<file path="config.mk">
export PLATFORM = ihp-sg13g2
export DESIGN_NAME = uart_tx_drain_flat
export DESIGN_NICKNAME = d
export VERILOG_FILES = /design/src/rtl/uart_tx_drain_if.sv /design/src/rtl/uart_tx_drain.sv /design/src/flat_wrapper.sv
export SDC_FILE = /design/constraint.sdc
export NUM_CORES = 1
export LEC_CHECK = 0
export BUFFER_PORTS_ARGS = -buffer_cell sg13g2_buf_2
export CELL_PAD_IN_SITES_DETAIL_PLACEMENT = 0
export CELL_PAD_IN_SITES_GLOBAL_PLACEMENT = 2
export CORE_AREA = 18 18 98 93
export DETAILED_ROUTE_END_ITERATION = 6
export DIE_AREA = 0 0 116 111
export PLACE_DENSITY_LB_ADDON = 0.3
export SLEW_MARGIN = 25
export SYNTH_ARGS = -nofsm -noshare
export SYNTH_HDL_FRONTEND = slang
export SYNTH_SLANG_ARGS = --single-unit
</file>
<file path="constraint.sdc">
create_clock -name clk -period 3 [get_ports clk]
set_clock_uncertainty 0.2 [all_clocks]
set_input_delay 0.15 -clock clk [delete_from_list [all_inputs] [get_ports clk]]
set_output_delay 0.15 -clock clk [all_outputs]
set_load 0.005 [all_outputs]
</file>
<file path="src/rtl/uart_tx_drain_if.sv">
// rtl/uart_tx_drain_if.sv - byte-queue pop interface between the TX queue and the UART drain
//
// Signals:
//   fifo_data   head byte of the queue, valid whenever fifo_empty==0
//   fifo_empty  queue empty flag (registered inside the queue)
//   fifo_rd     one-cycle pop strobe from the drain
// Modports:
//   master  queue side (drives data/empty, receives the pop)
//   slave   drain side (receives data/empty, drives the pop)
interface uart_tx_drain_if;
    logic [7:0] fifo_data;
    logic       fifo_empty;
    logic       fifo_rd;

    modport master (
        output fifo_data,
        output fifo_empty,
        input  fifo_rd
    );

    modport slave (
        input  fifo_data,
        input  fifo_empty,
        output fifo_rd
    );
endinterface

</file>
<file path="src/rtl/uart_tx_drain.sv">
// rtl/uart_tx_drain.sv - pops bytes from the TX queue and serialises them as 8N1/8N2 UART frames
//
// Parameters:
//   CLK_PER_BIT  clk cycles per serial bit (>= 4)
//   STOP_BITS    number of stop bits (1 or 2)
// Ports:
//   clk    clock
//   rst    synchronous active-high reset
//   fifo   queue pop interface (slave side): fifo_data, fifo_empty in; fifo_rd out
//   txd    registered serial line, idle high
//   busy   registered, high while a frame is in progress
module uart_tx_drain #(
    parameter int CLK_PER_BIT = 868,
    parameter int STOP_BITS   = 1
) (
    input  logic                 clk,
    input  logic                 rst,
    uart_tx_drain_if.slave       fifo,
    output logic                 txd,
    output logic                 busy
);
    localparam int BW = $clog2(CLK_PER_BIT);
    localparam logic [BW-1:0] BAUD_LAST = BW'(CLK_PER_BIT - 1);
    localparam logic [2:0]    STOP_LAST = 3'(STOP_BITS - 1);

    typedef enum logic [1:0] {
        IDLE  = 2'd0,
        START = 2'd1,
        DATA  = 2'd2,
        STOP  = 2'd3
    } state_t;

    state_t        state;
    logic [BW-1:0] baud_cnt;
    logic [2:0]    bit_cnt;
    logic [7:0]    shift_reg;

    // Pop decision is combinational so the frame starts the cycle after the
    // pop; the queue's flag is only looked at while idle.
    assign fifo.fifo_rd = !rst && (state == IDLE) && !fifo.fifo_empty;

    always_ff @(posedge clk) begin
        if (rst) begin
            state     <= IDLE;
            baud_cnt  <= '0;
            bit_cnt   <= '0;
            shift_reg <= '0;
            txd       <= 1'b1;
            busy      <= 1'b0;
        end else begin
            case (state)
                IDLE: begin
                    txd      <= 1'b1;
                    baud_cnt <= '0;
                    bit_cnt  <= '0;
                    if (fifo.fifo_rd) begin
                        shift_reg <= fifo.fifo_data;
                        state     <= START;
                        txd       <= 1'b0;
                        busy      <= 1'b1;
                    end
                end

                START: begin
                    if (baud_cnt == BAUD_LAST) begin
                        baud_cnt <= '0;
                        bit_cnt  <= '0;
                        state    <= DATA;
                        txd      <= shift_reg[0];
                    end else begin
                        baud_cnt <= baud_cnt + 1'b1;
                    end
                end

                DATA: begin
                    if (baud_cnt == BAUD_LAST) begin
                        baud_cnt <= '0;
                        if (bit_cnt == 3'd7) begin
                            bit_cnt <= '0;
                            state   <= STOP;
                            txd     <= 1'b1;
                        end else begin
                            // Next bit is shift_reg[1] before the shift lands.
                            bit_cnt   <= bit_cnt + 1'b1;
                            shift_reg <= {1'b0, shift_reg[7:1]};
                            txd       <= shift_reg[1];
                        end
                    end else begin
                        baud_cnt <= baud_cnt + 1'b1;
                    end
                end

                STOP: begin
                    txd <= 1'b1;
                    if (baud_cnt == BAUD_LAST) begin
                        baud_cnt <= '0;
                        // bit_cnt is reused to count stop bits.
                        if (bit_cnt == STOP_LAST) begin
                            bit_cnt <= '0;
                            state   <= IDLE;
                            busy    <= 1'b0;
                        end else begin
                            bit_cnt <= bit_cnt + 1'b1;
                        end
                    end else begin
                        baud_cnt <= baud_cnt + 1'b1;
                    end
                end

                default: begin
                    state <= IDLE;
                    txd   <= 1'b1;
                    busy  <= 1'b0;
                end
            endcase
        end
    end
endmodule

</file>
<file path="src/flat_wrapper.sv">
// flat-port wrapper written by rule: the top's interface ports become plain ports
module uart_tx_drain_flat 
#(
    parameter int CLK_PER_BIT = 868,
    parameter int STOP_BITS   = 1
)
  (clk, rst, txd, busy, fifo_fifo_data, fifo_fifo_empty, fifo_fifo_rd);
  uart_tx_drain_if fifo_i ();
  input  logic clk;
  input  logic rst;
  output logic txd;
  output logic busy;
  input wire logic [$bits(fifo_i.fifo_data)-1:0] fifo_fifo_data;
  input wire logic [$bits(fifo_i.fifo_empty)-1:0] fifo_fifo_empty;
  output wire logic [$bits(fifo_i.fifo_rd)-1:0] fifo_fifo_rd;
  assign fifo_i.fifo_data = fifo_fifo_data;
  assign fifo_i.fifo_empty = fifo_fifo_empty;
  assign fifo_fifo_rd = fifo_i.fifo_rd;
  uart_tx_drain #(.CLK_PER_BIT(CLK_PER_BIT), .STOP_BITS(STOP_BITS)) u_core (.clk(clk), .rst(rst), .fifo(fifo_i), .txd(txd), .busy(busy));
endmodule
</file>
==> Word-level counts from Yosys, hierarchy flattened <==
Index checks and enable logic that the tools add are counted.
{ "classes": {"eq_ne": 12, "add_sub_neg": 2, "reduce_logical": 14, "n_mux": 28} }
{ "op_table": {"columns": ["cell", "count"], "rows": [
  ["8-bit 2-to-1 mux", 3],
  ["10-bit one-hot mux with 2 select lines", 1],
  ["8-bit one-hot mux with 2 select lines", 1],
  ["3-bit 2-to-1 mux", 5],
  ["2-bit 2-to-1 mux", 6],
  ["3-bit one-hot mux with 4 select lines", 1],
  ["10-bit by 1-bit adder with 10-bit output (second input constant)", 1],
  ["10-bit == test (second input constant)", 1],
  ["10-bit 2-to-1 mux", 1],
  ["2-bit by 1-bit != test with 1-bit output (second input constant)", 5],
  ["2-bit one-hot mux with 4 select lines", 1],
  ["4-bit AND reduction", 2],
  ["1-bit 2-to-1 mux", 7],
  ["6-bit AND reduction", 1],
  ["2-bit == test (second input constant)", 2],
  ["2-bit != test (second input constant)", 2],
  ["1-bit one-hot mux with 4 select lines", 1],
  ["2-bit nonzero test", 2],
  ["3-bit by 1-bit adder with 3-bit output (second input constant)", 1],
  ["3-bit == test (second input constant)", 1],
  ["3-bit logical NOT", 1],
  ["3-bit AND reduction", 1],
  ["3-bit OR reduction", 1],
  ["2-bit by 1-bit == test with 1-bit output (second input constant)", 1],
  ["other kinds (5)", 7]
]} }
{ "totals": {"wordCells": 62, "out_inout_bits": 3, "in_bits": 11, "register_bits": 25} }

==> Longest topological paths before layout <==
Gate-level depths: netlist (run 1).
{ "logic_depth": {"word_depth": 5, "ltp_mapped": 6} }

==> Worst setup path before layout (run 1) <==
OpenSTA, ideal clock, no wires.
{ "synth_timing": {"kind": "flip-flop to flip-flop", "startpoint": "register u_core.baud_cnt[5]", "endpoint": "register u_core.bit_cnt[2]", "synth_period_minus_slack_ns": 1.298, "path_buffers": 1, "arrival_ns": 0.971, "required_time_ns": 2.673, "setup_ns": 0.127, "stages_incl_launch_ff": 6, "setup_slack_ns": 1.702, "path_cell_list": "dfrbpq_1 -> nand4_1 -> or4_2 -> buf_2 -> or4_1 -> a21oi_1"} }
{ "synth_between": {"elab_chain_cells": 3, "word_cells_on_any_way": 5} }
{ "synth_rtl": {"columns": ["element", "line", "text"], "rows": [
  ["start, declared", "uart_tx_drain.sv:34", "logic [BW-1:0] baud_cnt;"],
  ["start signal, assigned", "uart_tx_drain.sv:71", "baud_cnt <= baud_cnt + 1'b1;"],
  ["start signal, assigned", "uart_tx_drain.sv:89", "baud_cnt <= baud_cnt + 1'b1;"],
  ["start signal, assigned", "uart_tx_drain.sv:106", "baud_cnt <= baud_cnt + 1'b1;"],
  ["10-bit == test (*)", "uart_tx_drain.sv:65, uart_tx_drain.sv:76, uart_tx_drain.sv:95", null],
  ["2-bit by 1-bit != test with 1-bit output (no source line)", null, null],
  ["3-bit AND reduction (no source line) (*)", null, null],
  ["end signal, assigned", "uart_tx_drain.sv:84", "bit_cnt <= bit_cnt + 1'b1;"],
  ["end signal, assigned", "uart_tx_drain.sv:103", "bit_cnt <= bit_cnt + 1'b1;"],
  ["end, declared", "uart_tx_drain.sv:35", "logic [2:0] bit_cnt;"]
]} }
Every way passes the cells marked *; elsewhere a longest branch is shown, timed or not.
A chain may end at the register's enable or synchronous reset.

==> Worst setup path in the final report (run 1) <==
{ "layout_timing": {"startpoint": "register u_core.baud_cnt[0]", "endpoint": "register u_core.shift_reg[7]"} }
{ "layout_between": {"elab_chain_cells": 3} }
{ "layout_rtl": {"columns": ["element", "line", "text"], "rows": [
  ["10-bit == test", "uart_tx_drain.sv:76", "if (baud_cnt == BAUD_LAST) begin"],
  ["2-bit by 1-bit != test with 1-bit output (no source line)", null, null],
  ["4-bit AND reduction (no source line)", null, null],
  ["end signal, assigned", "uart_tx_drain.sv:57", "shift_reg <= fifo.fifo_data;"],
  ["end signal, assigned", "uart_tx_drain.sv:85", "shift_reg <= {1'b0, shift_reg[7:1]};"],
  ["end, declared", "uart_tx_drain.sv:36", "logic [7:0] shift_reg;"]
]} }
No other way between the ends.

==> results.yml, run 1 <==
cts:
  cts.sinks: 25
  clk_pin_slew_ns: 0.05
  cts_tree: "built"
  worstSkewPairLatency_ns: 0.20
  htree_levels: 2
  clockBufferDepth: 2
  cts_buffers: 5
  cts-root-buf: "buf_4"
timing:
  min_period_over_period: 0.584
  max_clock_freq_mhz: 570
  hold_viol_final: 0
  setup_viol: 0
  rsz0062_at_grt: "no"
  layout_min_cycle_time_ns: 1.75
  finalSetupTns_ns: 0
  drv_fanout: 0
  timing.slew.headroom: 0.852
  drv_slew: 0
  worst_slew_pin_slew_ns: 0.371
  whs_ns: 0.0303
synthesis:
  synthesis.area_sq_um: 2340
  synthCells: 139
  syn_area_per_cell_sq_um: 16.8
  ys_seq_area_frac: 0.524
  synthSimpleGateAreaFrac: 0.213
  synth_warnings: 1
  synth_comb_area_leader: "simple AND/OR/NAND/NOR gates"
  synth_cell_types: 29
  yosys.area.top_type: "dfrbpq_1"
  synth_xor_area_frac: 0.0559
  synth_top_area_share: 0.524
  synth_area_leaders: "dfrbpq_1 (52%), a221oi_1 (5.6%), o21ai_1 (5.0%)"
  synth_compound_area_frac: 0.154
  synth_mux_area_frac: 0
  synth-seq-cells: 25
floorplanning:
  fp.dieH_um: 111
  start_util: 0.409
  num_io_pins: 14
  rows: 19
  die_width_um: 116
  tap_cells: 0
  dieArea_sq_um: 12900
  core_sq_um: 5720
min_path:
  hp-start: "fifo_fifo_empty"
  min_to: "u_core.state[0]"
  hp-class: "input pin to flip-flop"
  worst_hold_path.num_cells: 4
final_layout:
  fin_nets: 201
  largest_reg_flops: 10
  instances_no_fill: 191
  diodes: 0
  seqCellArea_sq_um: 1220
  multi_input_area_sq_um: 987
  drive_gt1_frac: 0.110
  area_delta_synth_final_pct: 21.7
  n_fill_cell: 351
worst_setup_path:
  startpoint: "u_core.baud_cnt[0]"
  worstRegToRegCells: 6
  r2r_slack_ns: 1.25
  crit_fanout: 8
  cp-start-kind: "flip-flop"
  critPathKind: "flip-flop to flip-flop"
  required_ns: 2.88
  arrival_ns: 1.64
  worstReg2RegEnd: "u_core.shift_reg[7]"
  critPathCaptureType: "flip-flop"
  r2r_start: "u_core.baud_cnt[0]"
route:
  drt_drc_violations_left: 0
  wl_per_cell_um: 20.5
  wl_um: 3930
  dr.pass1.iters: 4
  drtAntennaViolNets: 0
  vias_per_cell: 5.59
  drtIter0Drc: 59
  vias: 1067
outcome:
  status: "finished, final reports clean"
grt:
  grt-ovfl-total: 0
  metal4_usage: 0
  grt_pass1_vias: 1122
  use_metal2: 0.124
  grt_max_degree: 9
  grt_antenna_before_repair: 0
  metal3_usage: 0.0659
  grt_pass1_wl_um: 6500
  grt_use_total: 0.0453
  grt_most_used_layer: "Metal2"
job:
  max_cap_viol_count: 0
placed_design:
  hpwl_um: 2910
  dp.cells: 174
  gp_congestion: 0.461
  io_buffers: 13
power_and_ir_drop:
  peakVddDrop_mv: 1.17
  power.density_nw_per_um2: 225
  leakage_nw: 187
## layout make-up
| cell class | instances | area share |
|---|---|---|
| flip-flops and latches | 25 | 0.430 |
| multi-input cells | 94 | 0.347 |
| repair buffers | 26 | 0.103 |
| tie cells | 25 | 0.0637 |
| clock buffers | 5 | 0.0255 |
| inverters | 13 | 0.0249 |
| clock inverters | 3 | 0.00574 |
## per-layer routing
metal | part of all wire | routed length, um | vias up
Metal1 | - | - | 587
Metal2 | 0.57 | 2230 | 470
Metal3 | 0.42 | 1650 | 10
Metal4 | 0.011 | 43 | 0
Metal5 | 0 | 0 | -
## worst max-delay path, stage by stage (launching register included)
cell           delay [ns]
dfrbpq_1             0.25
nand4_1              0.19
or4_2                0.25
buf_1                0.16
o21ai_1              0.13
a21oi_1              0.08
dlygate4sd3_1        0.38
## placed cells by master, fill, tap and decap left out
cell,instances
buf_2,13
a21oi_2,1
or2_1,2
dlygate4sd3_1,9
a21oi_1,8
nand4_1,3
inv_1,16
or4_2,1
buf_1,4
a221oi_1,9
nor4_1,2
nor2b_1,1
and2_1,2
or4_1,2
nand2_1,5
o21ai_1,13
a21o_1,1
or3_1,1
and3_1,1
buf_4,5
nand3_1,5
nor3_1,2
xor2_1,7
and4_1,3
nor4_2,1
nand2b_1,5
nor2_1,16
a22oi_1,1
dfrbpq_1,25
xnor2_1,2
tiehi,25
## power by group
part	switching, W	internal [W]
clock network	0.0000736	0.0000646
registers	0.00000328	0.000460
logic	0.0000208	0.0000181
## worst max-delay path by stage
stage                               end
finish              u_core.shift_reg[7]
floorplan             u_core.bit_cnt[2]
global placement    u_core.shift_reg[0]
CTS                 u_core.shift_reg[7]
detailed placement  u_core.shift_reg[0]
global route        u_core.shift_reg[7]
## Yosys cell counts
cell type and count:
or4_1 2, or4_2 1, a21o_1 1, or2_1 2
inv_1 13, nor4_1 2, and4_1 3, xnor2_1 2
tiehi 1, or3_1 1, buf_2 3, a22oi_1 1
nor2_1 16, nand3_1 5, nor3_1 2, and2_1 2
buf_1 3, nand4_1 3, xor2_1 7, a221oi_1 9
dfrbpq_1 25, and3_1 1, nand2b_1 5, nand2_1 5
nor2b_1 1, nor4_2 1, o21ai_1 13, a21oi_1 8
a21oi_2 1
## through the flow
stage	total power, W	setup WS, ns	util	cell area (sq um)
final	0.000641	1.25	0.497	2850
after global routing	0.000665	1.11	0.497	2850
after CTS	0.000646	1.25	0.497	2850
after detailed placement	0.000500	1.49	0.456	2610
after global placement	0.000500	1.55	0.456	2610
after floorplan	0.000488	1.70	-	2510
## cell families after synthesis
| kind of cell | after synthesis |
|---|---|
| AO/OA/AOI/OAI | 33 |
| other | 1 |
| buffers and inverters | 19 |
| XOR/XNOR | 9 |
| flip-flops | 25 |
| AND/OR/NAND/NOR | 52 |
## timing repair
action,in CTS,in global routing
hold buffers,9,0
gates resized for setup,0,0
endpoints found under the hold margin,12,0
setup buffers,0,0
Power figures use the tool's default switching activity.
==> inputs of run 2 (changes only) <==
ABC_AREA = 1   (was not set)
CORE_AREA = 18 18 106 100   (was 18 18 98 93)
DIE_AREA = 0 0 124 118   (was 0 0 116 111)
clock period = 1.7 ns   (was 3 ns; I/O delays follow)
==> results.yml, run 2 <==
grt:
  grt_antenna_before_repair: 0
  grt_use_total: 0.0410
  grt_pass1_wl_um: 6790
  grt-ovfl-total: 0
  grt_max_degree: 9
  grt_pass1_vias: 1241
floorplanning:
  tap_cells: 0
  dieArea_sq_um: 14600
  die_width_um: 124
  start_util: 0.356
  num_io_pins: 14
  rows: 21
  fp.dieH_um: 118
  core_sq_um: 6930
timing:
  worst_slew_pin_slew_ns: 0.190
  rsz0062_at_grt: "no"
  max_clock_freq_mhz: 644
  hold_viol_final: 0
  layout_min_cycle_time_ns: 1.55
  drv_fanout: 0
  setup_viol: 0
  drv_slew: 0
  min_period_over_period: 0.914
  timing.slew.headroom: 0.924
  finalSetupTns_ns: 0
final_layout:
  final_common_cell: "nor2_1"
  fin_nets: 235
  layout_common_cells: "nor2_1 (30), nand2_1 (26), dfrbpq_1 (25), tiehi (25), inv_1 (21)"
  instances_no_fill: 225
  area_delta_synth_final_pct: 18.3
  final_area_sq_um: 2920
  largest_reg_flops: 10
  drive_gt1_frac: 0.142
  n_fill_cell: 448
  diodes: 0
worst_setup_path:
  required_ns: 1.59
  cp_slowest_cell: "dlygate4sd3_1"
  r2r_start: "u_core.state[1]"
  worstRegToRegCells: 8
  crit_fanout: 7
  cpMostUsedCell: "inv_1"
  crit_family: "buffers and inverters"
  cp.buffers_inverters: 4
  arrival_ns: 1.44
  critPathKind: "flip-flop to flip-flop"
  r2r_slack_ns: 0.15
  path_cells: "inv_1 > nor2_2 > buf_1 > inv_1 > and3_1 > dlygate4sd3_1 > a21oi_1 > nor2_1"
  critPathCaptureType: "flip-flop"
  cp-start-kind: "flip-flop"
  cp_slowest_stage_delay_ns: 0.37
  worstReg2RegEnd: "u_core.shift_reg[7]"
power_and_ir_drop:
  leakage_nw: 258
  peakVddDrop_mv: 12.4
  swShare: 0.237
  comb_power_share: 0.192
  p_clk_frac: 0.167
  p_switching_w: 0.000354
  p_int_w: 0.00114
  power.density_nw_per_um2: 510
  seqPwrFrac: 0.641
route:
  wl_um: 3980
  drtAntennaViolNets: 0
  wl_per_cell_um: 17.7
  dr.pass1.iters: 4
  vias_per_cell: 5.07
  drtIter0Drc: 66
  vias: 1141
  drt_drc_violations_left: 0
min_path:
  hp-class: "input pin to flip-flop"
  hp-start: "fifo_fifo_data[0]"
  worst_hold_path.num_cells: 5
  min_to: "u_core.shift_reg[0]"
outcome:
  status: "finished, final reports clean"
cts:
  cts.sinks: 25
  clockBufferDepth: 2
  clk_pin_slew_ns: 0.05
  htree_levels: 2
  cts_buffers: 5
  ctsResizeCount: 0
  worstSkewPairLatency_ns: 0.20
  cts_tree: "built"
  cts-root-buf: "buf_4"
synthesis:
  yosys-top-cells-count: "nor2_1 (30), nand2_1 (26), dfrbpq_1 (25)"
  synth-seq-cells: 25
  synth_area_leaders: "dfrbpq_1 (50%), nor2_1 (8.8%), nand2_1 (7.6%)"
  synth_top_area_share: 0.496
  ys.flop_type: "dfrbpq_1"
  post-synth-top-count-cell: "nor2_1"
  yosys.area.top_type: "dfrbpq_1"
  synthesis.area_sq_um: 2470
  ys_seq_area_frac: 0.496
  synth_cell_types: 24
  syn_area_per_cell_sq_um: 14.1
  synth_warnings: 1
  synthCells: 175
placed_design:
  dp.cells: 213
  hpwl_um: 3160
  io_buffers: 13
  gp_congestion: 0.467
  place_area_sq_um: 2770
job:
  max_cap_viol_count: 0
## run 2: changes by cell type in the layout (fill, tap and decap cells not counted), moves of 6 or more
cell | before | now
a21oi_1 | 8 | 14
a221oi_1 | 9 | 0
nand2_1 | 5 | 26
nand3_1 | 5 | 14
nor2_1 | 16 | 30
nor2b_1 | 1 | 8
nor3_1 | 2 | 10
o21ai_1 | 13 | 4
xor2_1 | 7 | 1
## run 2: tightest hold or removal path, stage by stage
cell     delay (ns)
buf_2          0.05
a21oi_1        0.05
nand3_1        0.05
nand2_1        0.06
nor2_1         0.05
## run 2: kinds of logic after synthesis
group | share of synthesized area
and+or+nand+nor | 0.374
DFF | 0.496
xor gates and xnor gates | 0.00587
buffers and inverters | 0.0551
AOI/OAI and AO/OA | 0.0661
other | 0.00294
## run 2: stage by stage
| step | power [W] | hold WS [ns] | setup WS [ns] | utilization |
|---|---|---|---|---|
| 6_report | 0.00149 | 0.0124 | 0.147 | 0.422 |
| 5_1_grt | 0.00157 | 0.0295 | 0.0143 | 0.422 |
| 4_1_cts | 0.00150 | 0.000230 | 0.142 | 0.422 |
| 3_5_place_dp | 0.00125 | 0.0844 | 0.280 | 0.399 |
| 3_3_place_gp | 0.00125 | 0.0705 | 0.254 | 0.399 |
| 2_1_floorplan | 0.00116 | -0.0591 | 0.540 | - |
## run 2: worst max-delay path by stage
stage / startpoint / endpoint / cells past startpoint
2_1_floorplan: u_core.baud_cnt[0] / u_core.baud_cnt[9] / 7
3_3_place_gp: u_core.state[1] / u_core.shift_reg[4] / 9
3_5_place_dp: u_core.state[1] / u_core.shift_reg[4] / 9
4_1_cts: u_core.state[1] / u_core.shift_reg[7] / 8
5_1_grt: u_core.state[1] / u_core.shift_reg[7] / 8
6_report: u_core.state[1] / u_core.shift_reg[7] / 8
## run 2: what timing repair did
action                    4_1_cts  5_1_grt
hold buffers                    4        0
hold endpoints to repair        5        0
setup buffers                   0        0
## run 2: area by class of cell
cell class	instances	area (sq um)	area share
multi-input combinational	126	1100	0.377
sequential	25	1220	0.419
clock inverter	3	16.3	0.00559
tie	25	181	0.0621
inverter	20	112	0.0385
timing repair buffer	21	212	0.0726
clock buffer	5	72.6	0.0248
## run 2: routing by layer
metal | global-route usage | routed length [um] | vias to the layer above
Metal4 | 0 | 58 | 0
Metal2 | 0.100 | 2200 | 474
Metal1 | - | - | 657
Metal5 | 0 | 0 | -
Metal3 | 0.0679 | 1720 | 10
## run 2: power by group through the flow
stage,clock (W),sequential (W),combinational (W)
floorplan,0,0.000954,0.000206
global placement,0,0.000966,0.000281
detailed placement,0,0.000968,0.000279
CTS,0.000258,0.000956,0.000288
global route,0.000279,0.000965,0.000330
finish,0.000248,0.000955,0.000286
